### src/rtl/rename_pkg.sv
// rename_pkg: shared constants and types for the register-rename stage.
//   ARCH_REGS/PHYS_REGS/AW/PW : register-file geometry
//   FL_DEPTH / FL_IW          : free-list depth and index width
//   arch_t / phys_t           : architectural / physical register indices
//   flptr_t                   : free-list pointer (index plus wrap bit)
// Optional feature macro used by rename_unit: RN_BUSY_TABLE_EN.
package rename_pkg;
  localparam int ARCH_REGS = 32;
  localparam int PHYS_REGS = 64;
  localparam int AW        = 5;
  localparam int PW        = 6;
  localparam int FL_DEPTH  = PHYS_REGS - ARCH_REGS;
  localparam int FL_IW     = $clog2(FL_DEPTH);

  typedef logic [AW-1:0]    arch_t;
  typedef logic [PW-1:0]    phys_t;
  typedef logic [FL_IW:0]   flptr_t;
  typedef logic [FL_IW-1:0] flidx_t;

  // Identity mapping used for both RATs at reset.
  function automatic phys_t reset_map(input int i);
    return phys_t'(i);
  endfunction

  // r0 is hardwired zero regardless of the table contents.
  function automatic phys_t map_src(input arch_t a, input phys_t m);
    return (a == '0) ? '0 : m;
  endfunction
endpackage

### src/rtl/rename_free_list.sv
// rename_free_list: circular free list of physical registers.
//   clk, rst      : clock, async active-high reset
//   flush         : speculative head <= committed head (after this cycle's commits)
//   pop_cnt_i     : registers allocated this cycle (0..2), already gated by fire
//   pushN_en_i/pushN_i : freed registers from commit slot N (slot 1 lands first)
//   pop0_o/pop1_o : entries at head and head+1
//   count_o       : free entries visible to the speculative head
// Every commit retires one allocation, so the committed head advances once per push.
module rename_free_list
  import rename_pkg::*;
(
  input  logic       clk,
  input  logic       rst,
  input  logic       flush,
  input  logic [1:0] pop_cnt_i,
  input  logic       push0_en_i,
  input  phys_t      push0_i,
  input  logic       push1_en_i,
  input  phys_t      push1_i,
  output phys_t      pop0_o,
  output phys_t      pop1_o,
  output flptr_t     count_o
);
  phys_t      mem_q [FL_DEPTH];
  flptr_t     head_q, chead_q, tail_q;
  flptr_t     head_d, chead_d;
  logic [1:0] push_cnt;
  flidx_t     hidx1, tidx1;

  assign push_cnt = {1'b0, push0_en_i} + {1'b0, push1_en_i};
  assign chead_d  = chead_q + flptr_t'(push_cnt);
  assign head_d   = flush ? chead_d : head_q + flptr_t'(pop_cnt_i);
  assign hidx1    = head_q[FL_IW-1:0] + flidx_t'(1);
  // A lone slot-2 push lands at the tail itself.
  assign tidx1    = tail_q[FL_IW-1:0] + flidx_t'(push0_en_i);

  assign pop0_o  = mem_q[head_q[FL_IW-1:0]];
  assign pop1_o  = mem_q[hidx1];
  assign count_o = tail_q - head_q;

  always_ff @(posedge clk or posedge rst) begin
    if (rst) begin
      for (int k = 0; k < FL_DEPTH; k++) mem_q[k] <= phys_t'(ARCH_REGS + k);
      head_q  <= '0;
      chead_q <= '0;
      tail_q  <= flptr_t'(FL_DEPTH);
    end else begin
      if (push0_en_i) mem_q[tail_q[FL_IW-1:0]] <= push0_i;
      if (push1_en_i) mem_q[tidx1] <= push1_i;
      head_q  <= head_d;
      chead_q <= chead_d;
      tail_q  <= tail_q + flptr_t'(push_cnt);
    end
  end
endmodule

### src/rtl/rename_unit.sv
// rename_unit: 2-wide register rename with speculative/committed RATs.
//   clk, rst, flush, Stall : clock, async reset, flush restore, downstream stall
//   RN_Stall               : free list cannot cover this cycle's allocations
//   ID_InstN_*             : instruction pair to rename (N = 1,2)
//   RE_InstN_*             : renamed sources, new and previous destination mappings
//   CM_InstN_*             : committing instructions (update committed RAT, free old regs)
// Optional (macro RN_BUSY_TABLE_EN): WB_Valid/WB_Phydst writeback inputs and
// RE_InstN_SrcMRdy ready flags backed by a per-physical-register ready table.
// Outputs are combinational; the downstream pipeline register latches them.
module rename_unit
  import rename_pkg::*;
(
  input  logic       clk,
  input  logic       rst,
  input  logic       flush,
  input  logic       Stall,
  output logic       RN_Stall,
  input  logic       ID_Inst1_Valid,
  input  logic       ID_Inst1_WrEn,
  input  logic [4:0] ID_Inst1_Src1,
  input  logic [4:0] ID_Inst1_Src2,
  input  logic [4:0] ID_Inst1_Rdst,
  input  logic       ID_Inst2_Valid,
  input  logic       ID_Inst2_WrEn,
  input  logic [4:0] ID_Inst2_Src1,
  input  logic [4:0] ID_Inst2_Src2,
  input  logic [4:0] ID_Inst2_Rdst,
  output logic [5:0] RE_Inst1_RSrc1,
  output logic [5:0] RE_Inst1_RSrc2,
  output logic [5:0] RE_Inst1_Phydst,
  output logic [5:0] RE_Inst1_OldPhydst,
  output logic [5:0] RE_Inst2_RSrc1,
  output logic [5:0] RE_Inst2_RSrc2,
  output logic [5:0] RE_Inst2_Phydst,
  output logic [5:0] RE_Inst2_OldPhydst,
`ifdef RN_BUSY_TABLE_EN
  input  logic [1:0]         WB_Valid,
  input  logic [1:0][PW-1:0] WB_Phydst,
  output logic               RE_Inst1_Src1Rdy,
  output logic               RE_Inst1_Src2Rdy,
  output logic               RE_Inst2_Src1Rdy,
  output logic               RE_Inst2_Src2Rdy,
`endif
  input  logic       CM_Inst1_Valid,
  input  logic       CM_Inst1_WrEn,
  input  logic [4:0] CM_Inst1_Rdst,
  input  logic [5:0] CM_Inst1_Phydst,
  input  logic [5:0] CM_Inst1_OldPhydst,
  input  logic       CM_Inst2_Valid,
  input  logic       CM_Inst2_WrEn,
  input  logic [4:0] CM_Inst2_Rdst,
  input  logic [5:0] CM_Inst2_Phydst,
  input  logic [5:0] CM_Inst2_OldPhydst
);
  phys_t      rat_q [ARCH_REGS];
  phys_t      rat_d [ARCH_REGS];
  phys_t      crat_q[ARCH_REGS];
  phys_t      crat_d[ARCH_REGS];
  logic       alloc1, alloc2, cm1, cm2, fire, fwd21, fwd22, same_dst;
  logic [1:0] need;
  flptr_t     fl_count;
  phys_t      pop0, pop1, phy1, phy2;

  assign alloc1 = ID_Inst1_Valid & ID_Inst1_WrEn & (ID_Inst1_Rdst != '0);
  assign alloc2 = ID_Inst2_Valid & ID_Inst2_WrEn & (ID_Inst2_Rdst != '0);
  assign cm1    = CM_Inst1_Valid & CM_Inst1_WrEn & (CM_Inst1_Rdst != '0);
  assign cm2    = CM_Inst2_Valid & CM_Inst2_WrEn & (CM_Inst2_Rdst != '0);
  assign need   = {1'b0, alloc1} + {1'b0, alloc2};

  // Judged on the pre-edge count: registers freed by this cycle's commits
  // are not usable until next cycle.
  assign RN_Stall = fl_count < flptr_t'(need);
  assign fire     = ~Stall & ~RN_Stall & ~flush;

  assign phy1 = alloc1 ? pop0 : '0;
  assign phy2 = alloc2 ? (alloc1 ? pop1 : pop0) : '0;

  // Intra-pair dependencies: slot 2 sees slot 1's new destination.
  assign fwd21    = alloc1 & (ID_Inst2_Src1 == ID_Inst1_Rdst);
  assign fwd22    = alloc1 & (ID_Inst2_Src2 == ID_Inst1_Rdst);
  assign same_dst = alloc1 & (ID_Inst2_Rdst == ID_Inst1_Rdst);

  assign RE_Inst1_RSrc1     = map_src(ID_Inst1_Src1, rat_q[ID_Inst1_Src1]);
  assign RE_Inst1_RSrc2     = map_src(ID_Inst1_Src2, rat_q[ID_Inst1_Src2]);
  assign RE_Inst2_RSrc1     = fwd21 ? phy1 : map_src(ID_Inst2_Src1, rat_q[ID_Inst2_Src1]);
  assign RE_Inst2_RSrc2     = fwd22 ? phy1 : map_src(ID_Inst2_Src2, rat_q[ID_Inst2_Src2]);
  assign RE_Inst1_Phydst    = phy1;
  assign RE_Inst2_Phydst    = phy2;
  assign RE_Inst1_OldPhydst = alloc1 ? rat_q[ID_Inst1_Rdst] : '0;
  assign RE_Inst2_OldPhydst = alloc2 ? (same_dst ? phy1 : rat_q[ID_Inst2_Rdst]) : '0;

  rename_free_list u_fl (
    .clk        (clk),
    .rst        (rst),
    .flush      (flush),
    .pop_cnt_i  (fire ? need : 2'd0),
    .push0_en_i (cm1),
    .push0_i    (CM_Inst1_OldPhydst),
    .push1_en_i (cm2),
    .push1_i    (CM_Inst2_OldPhydst),
    .pop0_o     (pop0),
    .pop1_o     (pop1),
    .count_o    (fl_count)
  );

  // Slot 2 is written last so it wins on equal destinations.
  always_comb begin
    crat_d = crat_q;
    if (cm1) crat_d[CM_Inst1_Rdst] = CM_Inst1_Phydst;
    if (cm2) crat_d[CM_Inst2_Rdst] = CM_Inst2_Phydst;
    rat_d = rat_q;
    if (flush) rat_d = crat_d;
    else if (fire) begin
      if (alloc1) rat_d[ID_Inst1_Rdst] = phy1;
      if (alloc2) rat_d[ID_Inst2_Rdst] = phy2;
    end
  end

  always_ff @(posedge clk or posedge rst) begin
    if (rst) begin
      for (int i = 0; i < ARCH_REGS; i++) begin
        rat_q[i]  <= reset_map(i);
        crat_q[i] <= reset_map(i);
      end
    end else begin
      rat_q  <= rat_d;
      crat_q <= crat_d;
    end
  end

`ifdef RN_BUSY_TABLE_EN
  logic [PHYS_REGS-1:0] rdy_q, rdy_d, wb_hit, rdy_view;

  always_comb begin
    wb_hit = '0;
    for (int w = 0; w < 2; w++) if (WB_Valid[w]) wb_hit[WB_Phydst[w]] = 1'b1;
    rdy_d = rdy_q | wb_hit;
    if (fire) begin
      if (alloc1) rdy_d[phy1] = 1'b0;
      if (alloc2) rdy_d[phy2] = 1'b0;
    end
    if (flush) rdy_d = '1;
  end

  // Same-cycle writebacks bypass the table.
  assign rdy_view         = rdy_q | wb_hit;
  assign RE_Inst1_Src1Rdy = rdy_view[RE_Inst1_RSrc1];
  assign RE_Inst1_Src2Rdy = rdy_view[RE_Inst1_RSrc2];
  assign RE_Inst2_Src1Rdy = ~fwd21 & rdy_view[RE_Inst2_RSrc1];
  assign RE_Inst2_Src2Rdy = ~fwd22 & rdy_view[RE_Inst2_RSrc2];

  always_ff @(posedge clk or posedge rst) begin
    if (rst) rdy_q <= '1;
    else     rdy_q <= rdy_d;
  end
`endif
endmodule

### config.mk
export PLATFORM = ihp-sg13g2
export DESIGN_NAME = rename_unit
export DESIGN_NICKNAME = d
export VERILOG_FILES = /design/src/rtl/rename_pkg.sv /design/src/rtl/rename_free_list.sv /design/src/rtl/rename_unit.sv
export SDC_FILE = /design/constraint.sdc
export NUM_CORES = 2
export LEC_CHECK = 0
export BUFFER_PORTS_ARGS = -buffer_cell sg13g2_buf_2
export CORE_UTILIZATION = 50
export CTS_BUF_LIST = sg13g2_buf_4 sg13g2_buf_8
export CTS_CLUSTER_SIZE = 6
export DETAILED_ROUTE_END_ITERATION = 12
export GPL_ROUTABILITY_DRIVEN = 0
export GPL_TIMING_DRIVEN = 0
export MAX_ROUTING_LAYER = Metal4
export PLACE_DENSITY = 0.67
export SLEW_MARGIN = 20
export SYNTH_ARGS = -nofsm -noshare
export SYNTH_HDL_FRONTEND = slang
export SYNTH_SLANG_ARGS = --single-unit
### constraint.sdc
create_clock -name clk -period 24.9 [get_ports clk]
set_input_delay 2.49 -clock clk [delete_from_list [all_inputs] [get_ports clk]]
set_output_delay 2.49 -clock clk [all_outputs]
set_load 0.005 [all_outputs]
==> impl_metrics.toml <==
[synthesis]
syn_nets = 5390
synth-simple-area-share = 0.163
synth_mux_area_frac = 0.230
synth.distinct_cells = 40
yosysWarnings = 1
ys_seq_elements = 582
synth_comb_area_leader = "multiplexers"
yosys.area.top_type = "dfrbpq_1"
synth_area_per_cell_um2 = 15.8
synth-xor-area-share = 0.00725
syn_inst = 5314
synthTopCellsByArea = "dfrbpq_1 (34%), mux4_1 (17%), mux2_1 (6.5%)"
netlist_area_mm2 = 0.0841
synth_top_area_frac = 0.339
synth_compound_area_frac = 0.157
ys_seq_area_frac = 0.339

[detailed_routing]
wl_metal4_um = 68000
drtIter0Drc = 9684
ant_nets = 0
wirelength_um = 349000
vias = 53203
via_per_inst = 8.85
maxUsedRoutingLayer = "Metal4"
drc = 155
dr.pass1.iters = 13
wl_metal2_um = 129000
wl_metal3_um = 152000
avgRoutedWirePerCell_um = 58.1

[clock_tree]
ctsHtreeMaxLevel = 4
clkSinkCount = 582
cts_hold_buf = 0
cts_tree = "done"
cts_buffers = 114
cts_resized = 0
cts.path.max_buffers = 3
clk_pin_slew_worst_paths_ns = 0.03
cts_setup_buffers = 0
worstSkewPairLatency_ns = 0.49
root_buffer = "buf_8"

[flow_run]
maxCapViolCount = 0

[sta]
setup_tns_ns = 0
fin_hold_ws_ns = 0.289
finClkSkew_ns = 0.0792
rsz0062_at_grt = "false"
maxSlewHeadroom = 0.647
timing.final.crit_share = 0.340
setup_viol_count_final = 0
drv_fanout = 1
final-hold-violation-count = 0
timing_max_transition_violations_final = 0
worstMarginPinSlew_ns = 0.885
min_period_ns = 8.47
finalWorstSetupSlack_ns = 16.43
fmax_ghz = 0.118

[critical_path]
endpoint_kind = "output pin"
rr_startpoint = "u_fl.head_q[1]$_DFF_PP0_"
arrival_ns = 5.98
worstPathMaxFanout = 8
crit_path_start_kind = "input port"
crit_type = "input port to output pin"
required_ns = 22.41
crit_path_start = "ID_Inst1_Rdst[3]"

[floorplan]
ios = 125
die_w_um = 445
die-area_mm2 = 0.198
die_y_um = 445
rows = 108
n_tap_cell = 0
core_mm2 = 0.167
start_util = 0.503

[worst_hold_path]
min_from = "u_fl.mem_q[85]$_DFF_PP0_"
hold_path.class = "flip-flop to flip-flop"

[global_routing]
grt_pass1_wl_um = 463000
grt_use_total = 0.302
grt_max_degree = 17
grt_pass1_vias = 46508
antenna_found_initial = 3
grt.overflow.total = 0

[status]
status = "complete, but fails checks"
failed_checks = "DRC, fanout limit"

[power]
power.density_mw_per_mm2 = 47.0
p_leak_nw = 5230
irDropWorstVdd_mv = 3.34

[final_layout]
drive_above_1_share = 0.0781
antennaDiodeCount = 0
syn_to_final_growth_pct = 8.70
nNetsFinal = 6078
nFillCells = 9284

[placed_design]
portBuffers = 65
detailedPlace.worstSlack_ns = 16.91
dp_hpwl_um = 280000
[cells in the mapped netlist (all sizes together)]
cell	instances
or2	66
nand3	71
nand4	13
nand2	521
a22oi	246
a221oi	157
xor2	12
and4	2
a21oi	320
nor2b	94
and2	50
nand2b	139
a21o	135
and3	10
or4	4
o21ai	397
nor3	134
nor2	505
nand3b	9
buf	857
inv	250
mux2	300
or3	15
mux4	365
nor4	30
dfrbpq	582
xnor2	30
[cell usage in the layout (no fill, tap or decap), types with 9 or more instances in the layout]
| cell | n |
|---|---|
| inv_1 | 243 |
| nand4_1 | 13 |
| buf_4 | 64 |
| and2_1 | 50 |
| nor3_1 | 120 |
| nand2b_1 | 139 |
| or3_1 | 15 |
| nor2_2 | 10 |
| nor4_1 | 25 |
| a22oi_1 | 246 |
| a21o_1 | 135 |
| nor3_2 | 14 |
| nand3_1 | 71 |
| nand2_1 | 521 |
| nor2b_1 | 92 |
| or2_1 | 66 |
| nand3b_1 | 9 |
| a221oi_1 | 157 |
| xnor2_1 | 30 |
| buf_8 | 148 |
| xor2_1 | 12 |
| o21ai_1 | 397 |
| dfrbpq_1 | 582 |
| mux2_1 | 300 |
| buf_2 | 206 |
| nor2_1 | 495 |
| mux4_1 | 365 |
| buf_1 | 1138 |
| a21oi_1 | 314 |
[critical path, cell delays in order]
cell	delay, ns
buf_4	0.09
buf_1	0.33
nor3_1	0.26
a21o_1	0.16
buf_2	0.12
buf_1	0.32
buf_2	0.24
buf_1	0.32
nand2_1	0.11
o21ai_1	0.09
buf_8	0.13
buf_1	0.38
buf_8	0.19
buf_1	0.30
and2_1	0.25
buf_2	0.12
[metal layers]
layer	track usage	vias up
Metal5	-	-
Metal4	0.0624	0
Metal3	0.346	6830
Metal2	0.488	25456
Metal1	-	20917
[path summary, 6_finish.rpt]
path,end,slack (ns),cells after the start
max,RE_Inst2_Phydst[5],16.43,16
min reg2reg,u_fl.mem_q[85]$_DFF_PP0_,0.29,2
max reg2reg,rat_q[98]$_DFFE_PP1P_,19.76,21
max in group asynchronous,u_fl.mem_q[180]$_DFF_PP1_,20.76,8
min in group asynchronous,rat_q[72]$_DFFE_PP1P_,2.93,4
min,u_fl.mem_q[85]$_DFF_PP0_,0.29,2
[state kept, by name (all words and copies together), names as in the netlist]
signal	flops
rat_q	186
u_fl.chead_q	6
u_fl.tail_q	6
u_fl.mem_q	192
u_fl.head_q	6
crat_q	186
[final cells by class]
type | instances | area, um^2 | area share
Inverter | 250 | 1390 | 0.0152
Buffer | 857 | 7330 | 0.0802
Multi-Input combinational cell | 3625 | 46800 | 0.513
Clock buffer | 129 | 3040 | 0.0333
Sequential cell | 582 | 28500 | 0.312
Timing Repair Buffer | 572 | 4270 | 0.0467
[stage by stage]
stage	instance area (um^2)	total power [mW]	util	cells
finish	91400	4.30	0.547	6015
global placement	84600	3.39	0.506	5379
CTS	91400	4.10	0.547	6015
detailed placement	88300	3.46	0.528	5886
global route	91400	4.32	0.547	6015
floorplan	84100	2.76	-	5314
[logic make-up after synthesis]
kind of cell	Yosys count
AO/OA/AOI/OAI	1255
XOR/XNOR	42
buffers and inverters	1107
flip-flops	582
multiplexers	665
AND/OR/NAND/NOR	1663
[power breakdown]
group / switching, mW / total [mW] / internal (mW)
combinational: 1.24 / 1.90 / 0.664
clock: 0.286 / 0.668 / 0.378
sequential: 0.105 / 1.72 / 1.62
(Power assumes the default switching activity.)
